**src/rtl/fifo_pkg.sv**
```systemverilog
// Shared definitions for the FIFO read-side packer.
//   BEATW       : width of one packed beat at the default configuration
//   cntw()      : width of a fill counter for a given PACK
//   keep_mask() : lane-keep mask with the low n bits set (callers slice to PACK)
package fifo_pkg;

  localparam int DATASIZE_DEF = 8;
  localparam int PACK_DEF     = 4;
  localparam int BEATW        = DATASIZE_DEF * PACK_DEF;
  localparam int MAXPACK      = 32;

  function automatic int cntw(input int pack);
    return (pack > 1) ? $clog2(pack) : 1;
  endfunction

  localparam int CNTW_DEF = cntw(PACK_DEF);

  function automatic logic [MAXPACK-1:0] keep_mask(input int n);
    logic [MAXPACK-1:0] k;
    k = '0;
    for (int i = 0; i < MAXPACK; i++)
      if (i < n) k[i] = 1'b1;
    return k;
  endfunction

endpackage

```
**src/rtl/fifo_rd_packer_if.sv**
```systemverilog
// Packed-beat valid/ready bus.
//   m_data  : PACK lanes of DATASIZE bits, lane 0 in the LSBs
//   m_keep  : per-lane valid mask
//   m_last  : beat was closed by a flush
//   m_valid : beat available (producer -> consumer)
//   m_ready : consumer accepts the beat (consumer -> producer)
interface fifo_rd_packer_if #(
  parameter int DATASIZE = 8,
  parameter int PACK     = 4
);
  logic [DATASIZE*PACK-1:0] m_data;
  logic [PACK-1:0]          m_keep;
  logic                     m_last;
  logic                     m_valid;
  logic                     m_ready;

  modport master (output m_data, m_keep, m_last, m_valid, input m_ready);
  modport slave  (input m_data, m_keep, m_last, m_valid, output m_ready);
endinterface

```
**src/rtl/pack_out_reg.sv**
```systemverilog
// Output beat register with valid/ready hold.
//   clk, rst       : clock, synchronous active-high reset
//   load, ld_*     : new beat to capture (caller only loads when out_free=1)
//   m_*            : registered beat toward the consumer
//   out_free       : register empty or being drained this cycle
module pack_out_reg #(
  parameter int BEATW = 32,
  parameter int PACK  = 4
) (
  input  logic             clk,
  input  logic             rst,
  input  logic             load,
  input  logic [BEATW-1:0] ld_data,
  input  logic [PACK-1:0]  ld_keep,
  input  logic             ld_last,
  input  logic             m_ready,
  output logic [BEATW-1:0] m_data,
  output logic [PACK-1:0]  m_keep,
  output logic             m_last,
  output logic             m_valid,
  output logic             out_free
);

  assign out_free = !m_valid | m_ready;

  always_ff @(posedge clk) begin
    if (rst) begin
      m_valid <= 1'b0;
      m_data  <= '0;
      m_keep  <= '0;
      m_last  <= 1'b0;
    end else if (load) begin
      // Load may coincide with acceptance of the previous beat: no bubble.
      m_valid <= 1'b1;
      m_data  <= ld_data;
      m_keep  <= ld_keep;
      m_last  <= ld_last;
    end else if (m_ready) begin
      m_valid <= 1'b0;
    end
  end

endmodule

```
**src/rtl/fifo_rd_packer.sv**
```systemverilog
// Packs PACK consecutive async-FIFO read words into one wide beat.
//   rclk, rrst     : read-domain clock, synchronous active-high reset
//   rdata, rempty  : FIFO head word and empty flag
//   rinc           : pop request (combinational, never while rempty=1)
//   flush          : one-cycle request to emit the partial beat
//   fill           : words currently held in the accumulator
//   m              : packed-beat master bus
module fifo_rd_packer
  import fifo_pkg::*;
#(
  parameter int DATASIZE = 8,
  parameter int PACK     = 4,
  parameter int CNTW     = cntw(PACK)
) (
  input  logic                rclk,
  input  logic                rrst,
  input  logic [DATASIZE-1:0] rdata,
  input  logic                rempty,
  output logic                rinc,
  input  logic                flush,
  output logic [CNTW-1:0]     fill,
  fifo_rd_packer_if.master    m
);

  localparam int BW = DATASIZE * PACK;
  localparam logic [CNTW-1:0] LAST = CNTW'(PACK - 1);

  logic [PACK-1:0][DATASIZE-1:0] acc, acc_wr, flush_data;
  logic [PACK-1:0]    keep, ld_keep;
  logic [MAXPACK-1:0] km;
  logic [BW-1:0]      ld_data;
  logic flush_pend, out_free, complete, flush_go, load, ld_last;

  // The last lane may only be written when the finished beat has somewhere
  // to go; earlier lanes keep filling under backpressure.
  assign rinc     = !rrst & !rempty & !flush_pend & ((fill < LAST) | out_free);
  assign complete = rinc & (fill == LAST);
  assign flush_go = flush_pend & out_free;
  assign load     = complete | (flush_go & (fill != '0));

  assign km   = keep_mask(int'(fill));
  assign keep = km[PACK-1:0];

  generate
    if (PACK < MAXPACK) begin : g_km_sink
      logic km_unused;
      assign km_unused = &{1'b0, km[MAXPACK-1:PACK]};
    end
  endgenerate

  always_comb begin
    acc_wr = acc;
    if (rinc) acc_wr[fill] = rdata;
  end

  for (genvar i = 0; i < PACK; i++) begin : g_lane
    assign flush_data[i] = keep[i] ? acc[i] : '0;
  end

  always_comb begin
    ld_data = flush_data;
    ld_keep = keep;
    ld_last = 1'b1;
    if (complete) begin
      ld_data = acc_wr;
      ld_keep = '1;
      ld_last = flush;   // a flush landing on the final word just tags the beat
    end
  end

  always_ff @(posedge rclk) begin
    if (rrst) begin
      acc        <= '0;
      fill       <= '0;
      flush_pend <= 1'b0;
    end else if (flush_go) begin
      // rinc is held low while pending, so no pop can race this clear.
      // A flush seen in this cycle is absorbed.
      acc        <= '0;
      fill       <= '0;
      flush_pend <= 1'b0;
    end else begin
      if (complete) begin
        acc  <= '0;
        fill <= '0;
      end else if (rinc) begin
        acc  <= acc_wr;
        fill <= fill + 1'b1;
      end
      if (flush && !complete) flush_pend <= 1'b1;
    end
  end

  pack_out_reg #(.BEATW(BW), .PACK(PACK)) u_out (
    .clk      (rclk),
    .rst      (rrst),
    .load     (load),
    .ld_data  (ld_data),
    .ld_keep  (ld_keep),
    .ld_last  (ld_last),
    .m_ready  (m.m_ready),
    .m_data   (m.m_data),
    .m_keep   (m.m_keep),
    .m_last   (m.m_last),
    .m_valid  (m.m_valid),
    .out_free (out_free)
  );

endmodule
```
**src/flat_wrapper.sv**
```systemverilog
// flat-port wrapper written by rule: the top's interface ports become plain ports
module fifo_rd_packer_flat import fifo_pkg::*;
#(
  parameter int DATASIZE = 8,
  parameter int PACK     = 4,
  parameter int CNTW     = cntw(PACK)
)
  (rclk, rrst, rdata, rempty, rinc, flush, fill, m_m_data, m_m_keep, m_m_last, m_m_valid, m_m_ready);
  fifo_rd_packer_if #(.DATASIZE(DATASIZE), .PACK(PACK)) m_i ();
  input  logic rclk;
  input  logic rrst;
  input  logic [DATASIZE-1:0] rdata;
  input  logic rempty;
  output logic rinc;
  input  logic flush;
  output logic [CNTW-1:0] fill;
  output wire logic [$bits(m_i.m_data)-1:0] m_m_data;
  output wire logic [$bits(m_i.m_keep)-1:0] m_m_keep;
  output wire logic [$bits(m_i.m_last)-1:0] m_m_last;
  output wire logic [$bits(m_i.m_valid)-1:0] m_m_valid;
  input wire logic [$bits(m_i.m_ready)-1:0] m_m_ready;
  assign m_m_data = m_i.m_data;
  assign m_m_keep = m_i.m_keep;
  assign m_m_last = m_i.m_last;
  assign m_m_valid = m_i.m_valid;
  assign m_i.m_ready = m_m_ready;
  fifo_rd_packer #(.DATASIZE(DATASIZE), .PACK(PACK), .CNTW(CNTW)) u_core (.rclk(rclk), .rrst(rrst), .rdata(rdata), .rempty(rempty), .rinc(rinc), .flush(flush), .fill(fill), .m(m_i));
endmodule
```
**config.mk**
```make
export PLATFORM = asap7
export DESIGN_NAME = fifo_rd_packer_flat
export DESIGN_NICKNAME = d
export VERILOG_FILES = /design/src/rtl/fifo_pkg.sv /design/src/rtl/fifo_rd_packer_if.sv /design/src/rtl/pack_out_reg.sv /design/src/rtl/fifo_rd_packer.sv /design/src/flat_wrapper.sv
export SDC_FILE = /design/constraint.sdc
export NUM_CORES = 1
export LEC_CHECK = 0
export ABC_AREA = 1
export BUFFER_PORTS_ARGS = -buffer_cell BUFx2_ASAP7_75t_R
export CORE_MARGIN = 1
export CORE_UTILIZATION = 30
export CORNER = TC
export CTS_CLUSTER_DIAMETER = 15
export DETAILED_ROUTE_END_ITERATION = 8
export GPL_TIMING_DRIVEN = 0
export PLACE_DENSITY_LB_ADDON = 0.25
export SKIP_CTS_REPAIR_TIMING = 1
export SLEW_MARGIN = 20
export SYNTH_ARGS = -nofsm -noshare
export SYNTH_HDL_FRONTEND = slang
export SYNTH_SLANG_ARGS = --single-unit
```
**constraint.sdc**
```tcl
# times in ps, capacitances in fF
create_clock -name rclk -period 220 [get_ports rclk]
set_input_delay 44 -clock rclk [delete_from_list [all_inputs] [get_ports rclk]]
set_output_delay 44 -clock rclk [all_outputs]
set_load 0.5 [all_outputs]
```
==> flow_metrics.py, run 1 <==
metrics = {
    "logic_synthesis": {
        "synthArstFlopShare_pct": 0,
        "synth-simple-area-share_pct": 26.8,
        "ys_types": 24,
        "yosysTopAreaCell": "DFFHQNx1",
        "yosys_register_bits": 65,
        "synth_comb_area_leader": "simple AND/OR/NAND/NOR gates",
        "syn_area_sq_um": 49.8,
        "ys_top_cells_by_count": "DFFHQNx1, INVx1, AOI21x1",
        "seq_area_frac_synth_pct": 38.1,
        "syn_avg_cell_area_sq_um": 0.134,
        "netlist_instances": 371,
        "syn_nets": 384,
        "synth-main-ff-cell": "DFFHQNx1",
        "synth-adder-area-share_pct": 0,
        "ys_top_cells_by_area": "DFFHQNx1, NAND3x1, AOI21x1",
        "synth-xor-area-share_pct": 0.322,
        "synth_most_common_cell": "DFFHQNx1",
        "synth-compound-area-share_pct": 24.5,
        "ys_warn_count": 1,
        "synth_top_area_share_pct": 38.1,
    },
    "power_and_ir_drop": {
        "sequentialPowerShare_pct": 48.9,
        "total_power_uw": 729,
        "power.density_nw_per_um2": 11200,
        "switching_share_pct": 25.6,
        "p_comb_share_pct": 12.1,
        "clkPwrFrac_pct": 39.1,
        "leakage_uw": 0.0706,
        "p_sw_uw": 186,
        "intPower_uw": 542,
        "vdd_ir_drop_max_uv": 3230,
    },
    "worst_setup_path": {
        "crit_type": "register to output pin",
        "cpMaxStageDelayCell": "DFFHQNx2",
        "worstSetupEndpointType": "output pin",
        "critPathLaunchType": "register",
        "slowest_delay_ps": 68,
        "cp_data_required_time_ps": 176,
        "cp_cell_sequence": "BUFx6f -> NOR2x2 -> INVx5 -> OA21x2 -> BUFx3",
        "critPathMaxFanout": 3,
        "crit_arrival_ps": 229,
    },
    "final_layout": {
        "drive_gt1_share_pct": 41.4,
        "final_cell_count_no_fill": 575,
        "antenna_cells": 0,
        "area_delta_synth_final_pct": 30.4,
        "nets": 489,
    },
    "worst_hold_path": {
        "min_path_type": "input pin to register",
    },
    "timing": {
        "fin_skew_ps": 5.21,
        "worstMarginPinSlew_ps": 66.9,
        "fin_setup_tns_ps": -1615,
        "rsz0062_at_grt": "yes",
        "final_hold_viol_count": 0,
        "finalCritPeriodShare_pct": 124,
        "fmax_mhz": 3660,
        "max_slew_margin_pct": 79.1,
        "holdWs_ps": 13.2,
        "worst_slack_ps": -53.3,
        "min_period_ps": 273,
        "slew_violations": 0,
        "setup_viol": 61,
    },
    "global_routing": {
        "grt_max_degree": 12,
        "grt_usage_pct": 5.78,
        "grt_overflow": 0,
        "grt_pass1_vias": 3028,
        "grt_pass1_wl_mm": 1.59,
    },
    "detailed_routing": {
        "ant_nets": 0,
        "drt_iter0_markers": 42,
        "routed_wl_mm": 1.07,
        "vias": 3346,
        "drc": 0,
        "first_pass_iters": 3,
        "vias_per_cell": 5.82,
        "wl_per_cell_um": 1.86,
    },
    "floorplanning": {
        "num_io_pins": 54,
        "die_h_um": 14.9,
        "rows": 47,
        "die_w_um": 14.9,
        "dieArea_sq_um": 221,
        "initial_core_util_pct": 30.5,
        "core_area_sq_um": 163,
    },
    "clocking": {
        "path_clk_slew_ps": 23,
        "cts_made_buffers": 9,
        "clk_latency_ps": 64,
        "cts_sinks": 65,
        "cts-root-buf": "BUFx4",
        "tritoncts": "done",
        "clk_path_buf_depth": 2,
        "cts.htree.levels": 3,
    },
    "run_status": {
        "violations": "negative setup slack",
        "outcome": "finished with violations",
    },
    "place": {
        "placed_cells_incl_taps": 518,
        "portBuffers": 53,
        "gp_congestion": 0.536,
        "dp.final_hpwl_um": 721,
    },
    "job": {
        "maxCapViolations": 0,
    },
}
-- cell families (layout without fill, tap and decap cells) --
kind of cell	after synthesis	after routing
XOR/XNOR	1	1
buffers and inverters	87	197
AND/OR/NAND/NOR	110	110
AO/OA/AOI/OAI	108	108
flip-flops	65	65
-- worst max-delay path: cells and delay by family (launching register included) --
family	cells	cell delay, ps
AND/OR/NAND/NOR	1	19
buffers and inverters	3	52
flip-flops	1	68
AO/OA/AOI/OAI	1	26
-- routing by layer --
layer / GRT usage, % / share of wire, % / wire, um / vias to the layer above
M1: - / - / - / 1390
M2: 13.8 / 45 / 476 / 1806
M3: 10.3 / 47 / 503 / 112
M4: 1.62 / 4.6 / 49 / 38
M5: 2.70 / 3.7 / 40 / 0
M6: 0 / 0 / 0 / 0
M7: 0 / 0 / 0 / -
-- registers in the layout, indices dropped and copies added (netlist names) --
signal                cells
u_core.acc               24
u_core.fill               2
u_core.flush_pend         1
u_core.u_out.m_data      32
u_core.u_out.m_keep       4
u_core.u_out.m_last       1
u_core.u_out.m_valid      1
-- metrics by stage --
stage / utilization [%] / cell area [sq um] / setup WS (ps)
after floorplan: - / 50.2 / -27.9
after global placement: 34.8 / 56.8 / -51.7
after detailed placement: 34.8 / 56.8 / -53.8
after CTS: 36.0 / 58.7 / -95.0
after global routing: 39.8 / 64.9 / -63.1
final: 39.8 / 64.9 / -53.3
-- placed cells by master (no fill, tap or decap), types with 2 or more instances in the layout --
cell	instances
NAND3x1	34
BUFx12f	7
NOR2x1	28
OA21x2	29
BUFx3	29
NAND2x1	12
NAND2x2	10
BUFx2	55
BUFx6f	21
BUFx4	9
OAI21x1	34
AND3x1	8
AOI21x1	43
DFFHQNx1	64
NAND3x2	2
INVx3	3
NOR3x2	2
AND2x2	9
BUFx4f	7
INVx2	2
INVx1	57
INVx5	2
NOR2x2	5
BUFx10	3
-- power groups by stage --
stage                     clock network [uW]  registers (uW)  logic [uW]
after global routing                     301             356        91.2
after CTS                                289             357        68.1
after floorplan                            0             372        51.4
final                                    285             356        88.0
after global placement                     0             372        67.6
after detailed placement                   0             372        68.0
-- worst paths after layout --
| kind | startpoint | to | slack [ps] | cells past startpoint |
|---|---|---|---|---|
| max reg2reg | u_core.fill[1] | u_core.u_out.m_data[6] | -43 | 10 |
| min reg2reg | u_core.acc[7] | u_core.u_out.m_data[7] | 60 | 3 |
| max | u_core.fill[1] | rinc | -53 | 5 |
| min | rdata[1] | u_core.u_out.m_data[25] | 13 | 3 |
-- cell type report --
class | instances | area [sq um]
fillers | 820 | 98.2
multi-input cells | 219 | 26.1
flip-flops and latches | 65 | 19.0
repair buffers | 94 | 8.75
plain buffers | 23 | 3.28
inverters | 64 | 3.06
well taps | 94 | 2.74
clock buffers | 14 | 1.76
clock inverters | 2 | 0.175
Note: power is estimated with default switching activity, not from simulation.
==> inputs of run 2 (changes only) <==
--- a/config.mk
+++ b/config.mk
@@ -6,7 +6,7 @@
 export NUM_CORES = 1
 export LEC_CHECK = 0
 export ABC_AREA = 1
-export BUFFER_PORTS_ARGS = -buffer_cell BUFx2_ASAP7_75t_R
+export BUFFER_PORTS_ARGS = -buffer_cell BUFx4_ASAP7_75t_R
 export CORE_MARGIN = 1
 export CORE_UTILIZATION = 30
 export CORNER = TC
@@ -19,3 +19,4 @@
 export SYNTH_ARGS = -nofsm -noshare
 export SYNTH_HDL_FRONTEND = slang
 export SYNTH_SLANG_ARGS = --single-unit
+export TNS_END_PERCENT = 20
==> run 2 against run 1 <==
Global-route usage decreased by 0.16 points. The flow still finishes with violations (negative setup slack). Via count down 0.63%. Largest power group unchanged. Non-clock buffer count fell by 9.
==> flow_metrics.py, run 2 (synthesized netlist as in run 1, its figures left out) <==
metrics = {
    "worst_setup_path": {
        "cp_data_required_time_ps": 176,
        "crit_type": "register to output pin",
        "r2r-end": "u_core.acc[12]",
        "critPathLaunchType": "register",
        "r2r_slack_ps": -43,
        "worstSetupEndpointType": "output pin",
        "crit_arrival_ps": 224,
        "r2r_start": "u_core.flush_pend",
        "rr_worst_depth": 8,
        "critPathMaxFanout": 5,
    },
    "floorplanning": {
        "initial_core_util_pct": 30.5,
        "num_io_pins": 54,
        "die_h_um": 14.9,
        "dieArea_sq_um": 221,
        "core_area_sq_um": 163,
        "die_w_um": 14.9,
        "rows": 47,
    },
    "power_and_ir_drop": {
        "power.density_nw_per_um2": 10500,
        "leakage_uw": 0.0691,
        "vdd_ir_drop_max_uv": 3280,
        "switching_share_pct": 26.1,
        "clkPwrFrac_pct": 34.7,
        "p_sw_uw": 174,
        "intPower_uw": 493,
        "p_comb_share_pct": 11.8,
        "sequentialPowerShare_pct": 53.4,
    },
    "place": {
        "gp_congestion": 0.545,
        "dp_slack_ps": -52.8,
        "dp.final_hpwl_um": 717,
        "portBuffers": 53,
        "placed_cells_incl_taps": 518,
    },
    "job": {
        "maxCapViolations": 0,
    },
    "clocking": {
        "cts_sinks": 65,
        "cts.htree.levels": 3,
        "clk_latency_ps": 63,
        "cts-root-buf": "BUFx4",
        "path_clk_slew_ps": 22,
        "clk_path_buf_depth": 2,
        "tritoncts": "done",
        "cts_made_buffers": 9,
    },
    "global_routing": {
        "grt_pass1_vias": 3059,
        "grt_usage_pct": 5.62,
        "grt_overflow": 0,
        "grt_max_degree": 11,
        "grt_pass1_wl_mm": 1.55,
    },
    "timing": {
        "setup_viol": 67,
        "worst_slack_ps": -47.7,
        "final_hold_viol_count": 0,
        "min_period_ps": 268,
        "fmax_mhz": 3730,
        "slew_violations": 0,
        "max_slew_margin_pct": 79.3,
        "fin_skew_ps": 4.46,
        "finalCritPeriodShare_pct": 122,
        "rsz0062_at_grt": "yes",
        "worstMarginPinSlew_ps": 66.3,
    },
    "detailed_routing": {
        "first_pass_iters": 3,
        "vias": 3325,
        "vias_per_cell": 5.87,
        "drt_iter0_markers": 57,
        "ant_nets": 0,
        "routed_wl_mm": 1.02,
        "wl_per_cell_um": 1.79,
        "drc": 0,
    },
    "final_layout": {
        "final_cell_count_no_fill": 566,
        "final_common_cell": "DFFHQNx1",
        "drive_gt1_share_pct": 38.6,
        "area_delta_synth_final_pct": 27.7,
        "top_register": "u_core.u_out.m_data",
        "final_cell_mix": "DFFHQNx1, BUFx4, INVx1",
        "nets": 480,
        "antenna_cells": 0,
        "top_regs": "u_core.u_out.m_data (32), u_core.acc (24), u_core.u_out.m_keep (4)",
        "fill_cells": 801,
        "largest_register_ffs": 32,
    },
    "worst_hold_path": {
        "min_path_type": "input pin to register",
        "min_from": "flush",
        "min_path_cells": 3,
        "holdPathEnd": "u_core.flush_pend",
    },
    "run_status": {
        "outcome": "finished with violations",
        "violations": "negative setup slack",
    },
}
## run 2: layout make-up
class / instances / area, sq um / area share [%]
Buffer: 23 / 2.97 / 4.68
Clock buffer: 14 / 1.37 / 2.16
Clock inverter: 2 / 0.146 / 0.229
Inverter: 64 / 3.03 / 4.77
Multi-Input combinational cell: 219 / 25.7 / 40.5
Sequential cell: 65 / 19.0 / 29.8
Tap cell: 94 / 2.74 / 4.31
Timing Repair Buffer: 85 / 8.60 / 13.5
## run 2: worst max-delay path, cell delays in order (launching register included)
cell      delay, ps
DFFHQNx2         68
BUFx6f           26
INVx6            10
BUFx12f          17
BUFx2            17
BUFx4            22
## run 2: worst max-delay path by stage
stage                        start                     end  slack, ps  cells after the start
floorplan           u_core.fill[1]          u_core.acc[16]        -28                      6
global placement    u_core.fill[1]          u_core.acc[21]        -52                      6
detailed placement  u_core.fill[1]  u_core.u_out.m_data[8]        -53                      6
CTS                 u_core.fill[1]                 fill[1]       -111                      5
global route        u_core.fill[1]                 fill[1]        -57                      5
finish              u_core.fill[1]                 fill[1]        -48                      5
## run 2: metrics by stage
stage	hold WS (ps)	area, sq um	util, %	setup TNS, ps	total power (uW)
floorplan	49.4	50.0	-	-1182	422
global placement	64.4	58.1	35.6	-2714	441
detailed placement	64.8	58.1	35.6	-2765	442
CTS	6.04	59.6	36.6	-3061	663
global route	4.71	63.6	39.0	-2358	688
finish	9.37	63.6	39.0	-1919	667
## run 2: power by group through the flow
stage	Combinational (uW)	Clock (uW)	Sequential [uW]
after CTS	70.0	236	357
after global routing	82.6	249	356
after floorplan	50.4	0	372
after detailed placement	69.8	0	372
final	79.0	232	356
after global placement	69.6	0	372
## run 2: metal layers
metal  GRT usage (%)  up-vias  wire length (um)
M1                 -     1372                 -
M2              13.1     1800               449
M3              10.2      117               472
M4              2.10       36                59
M5              2.20        0                34
M6                 0        0                 0
M7                 0        -                 0
==> inputs of run 3 (changes only) <==
--- a/config.mk
+++ b/config.mk
@@ -15,7 +15,7 @@
 export GPL_TIMING_DRIVEN = 0
 export PLACE_DENSITY_LB_ADDON = 0.25
 export SKIP_CTS_REPAIR_TIMING = 1
-export SLEW_MARGIN = 20
+export SLEW_MARGIN = 25
 export SYNTH_ARGS = -nofsm -noshare
 export SYNTH_HDL_FRONTEND = slang
 export SYNTH_SLANG_ARGS = --single-unit
==> constraint.sdc (replaced) <==
# times in ps, capacitances in fF
create_clock -name rclk -period 280 [get_ports rclk]
set_input_delay 56 -clock rclk [delete_from_list [all_inputs] [get_ports rclk]]
set_output_delay 56 -clock rclk [all_outputs]
set_load 0.5 [all_outputs]
==> run 3 against run 2 <==
The run still ends with negative setup slack unresolved. Utilization is 0.73 points lower. Clock skew is 0.79 ps lower. Largest cell class unchanged. Sequential cell count unchanged. First-iteration DRC count unchanged. Die area did not move.
==> flow_metrics.py, run 3 (synthesized netlist as in run 1, its figures left out) <==
metrics = {
    "run_status": {
        "outcome": "finished with violations",
        "violations": "negative setup slack",
    },
    "worst_hold_path": {
        "min_path_type": "input pin to register",
        "min_from": "flush",
    },
    "worst_setup_path": {
        "crit_start": "u_core.fill[1]",
        "cp_data_required_time_ps": 224,
        "critPathMaxFanout": 2,
        "worstSetupEndpointType": "output pin",
        "critPathLaunchType": "register",
        "r2r_start": "u_core.fill[1]",
        "crit_type": "register to output pin",
        "crit_arrival_ps": 225,
    },
    "clocking": {
        "cts_made_buffers": 9,
        "cts.htree.levels": 3,
        "path_clk_slew_ps": 22,
        "clk_latency_ps": 62,
        "tritoncts": "done",
        "cts-root-buf": "BUFx4",
        "clk_path_buf_depth": 2,
        "cts_sinks": 65,
    },
    "global_routing": {
        "grt_max_degree": 11,
        "grtUsagem2_pct": 13.4,
        "grt_usage_pct": 5.65,
        "grt_pass1_wl_mm": 1.57,
        "m4_usage_pct": 1.59,
        "top_usage_layer": "M2",
        "grt_overflow": 0,
        "grtUsagem3_pct": 10.2,
        "grt_pass1_vias": 3054,
    },
    "detailed_routing": {
        "vias": 3254,
        "drc": 0,
        "ant_nets": 0,
        "vias_per_cell": 5.85,
        "drt_iter0_markers": 57,
        "first_pass_iters": 3,
        "routed_wl_um": 999,
        "wl_per_cell_um": 1.80,
    },
    "job": {
        "maxCapViolations": 0,
    },
    "place": {
        "portBuffers": 53,
        "dp.final_hpwl_um": 716,
        "gp_congestion": 0.537,
    },
    "timing": {
        "finalCritPeriodShare_pct": 100,
        "max_slew_margin_pct": 76.2,
        "setup_viol": 1,
        "final_hold_viol_count": 0,
        "worst_slack_ps": -0.520,
        "worstMarginPinSlew_ps": 76.1,
        "min_period_ps": 281,
        "fmax_mhz": 3560,
        "rsz0062_at_grt": "yes",
        "slew_violations": 0,
        "fin_skew_ps": 3.68,
    },
    "floorplanning": {
        "die_w_um": 14.9,
        "die_h_um": 14.9,
        "num_io_pins": 54,
        "core_area_sq_um": 163,
        "rows": 47,
        "initial_core_util_pct": 30.5,
        "dieArea_sq_um": 221,
    },
    "final_layout": {
        "final_common_cell": "DFFHQNx1",
        "finish.utilization_pct": 38.2,
        "top_regs": "u_core.u_out.m_data (32), u_core.acc (24), u_core.u_out.m_keep (4)",
        "antenna_cells": 0,
        "drive_gt1_share_pct": 36.6,
        "nets": 471,
        "area_delta_synth_final_pct": 25.3,
        "top_register": "u_core.u_out.m_data",
        "largest_register_ffs": 32,
        "final_cell_mix": "DFFHQNx1, BUFx4, INVx1",
    },
    "power_and_ir_drop": {
        "leakage_uw": 0.0654,
        "power.density_nw_per_um2": 9060,
        "total_power_uw": 565,
        "vdd_ir_drop_max_uv": 2400,
    },
}
## run 3: path summary, 6_finish.rpt
kind / slack, ps / cells past startpoint / end
hold / removal: 21 / 3 / u_core.flush_pend
setup reg to reg: 7 / 7 / u_core.u_out.m_data[5]
setup / recovery: -0.5 / 5 / rinc
hold reg to reg: 62 / 3 / u_core.u_out.m_data[1]
## run 3: layout make-up
class                   count  area (sq um)
repair buffers             76          7.52
fillers                   821           101
well taps                  94          2.74
inverters                  64          3.00
plain buffers              22          2.38
flip-flops and latches     65          19.0
multi-input cells         220          25.8
clock buffers              15          1.92
## run 3: routing by layer
metal | wire, um | up-vias
M1 | - | 1355
M2 | 448 | 1741
M3 | 459 | 115
M4 | 55 | 43
M5 | 35 | 0
M6 | 0 | 0
M7 | 0 | -
## run 3: power breakdown
group,total [uW],internal [uW],switching [uW]
sequential,280,278,1.46
clock,227,127,99.8
combinational,58.4,22.4,36.0
total,565,428,137
## run 3: per-stage QoR
step	worst slack (ps)	cell area, sq um	setup TNS [ps]	hold slack (ps)	instances
2_1_floorplan	28.3	49.8	0	61.4	371
3_3_place_gp	-0.953	57.9	-3.52	64.5	518
3_5_place_dp	-3.86	57.9	-19.4	64.6	518
4_1_cts	-69.0	59.8	-117	18.7	533
5_1_grt	-7.99	62.4	-20.0	17.1	556
6_report	-0.520	62.4	-0.520	20.9	556
## run 3: worst max-delay path, cell delays in order, from the launching register on
cell and delay [ps]:
DFFHQNx2 68, BUFx6f 24, NOR2x2 15, INVx5 8, OA21x2 27, BUFx6f 18
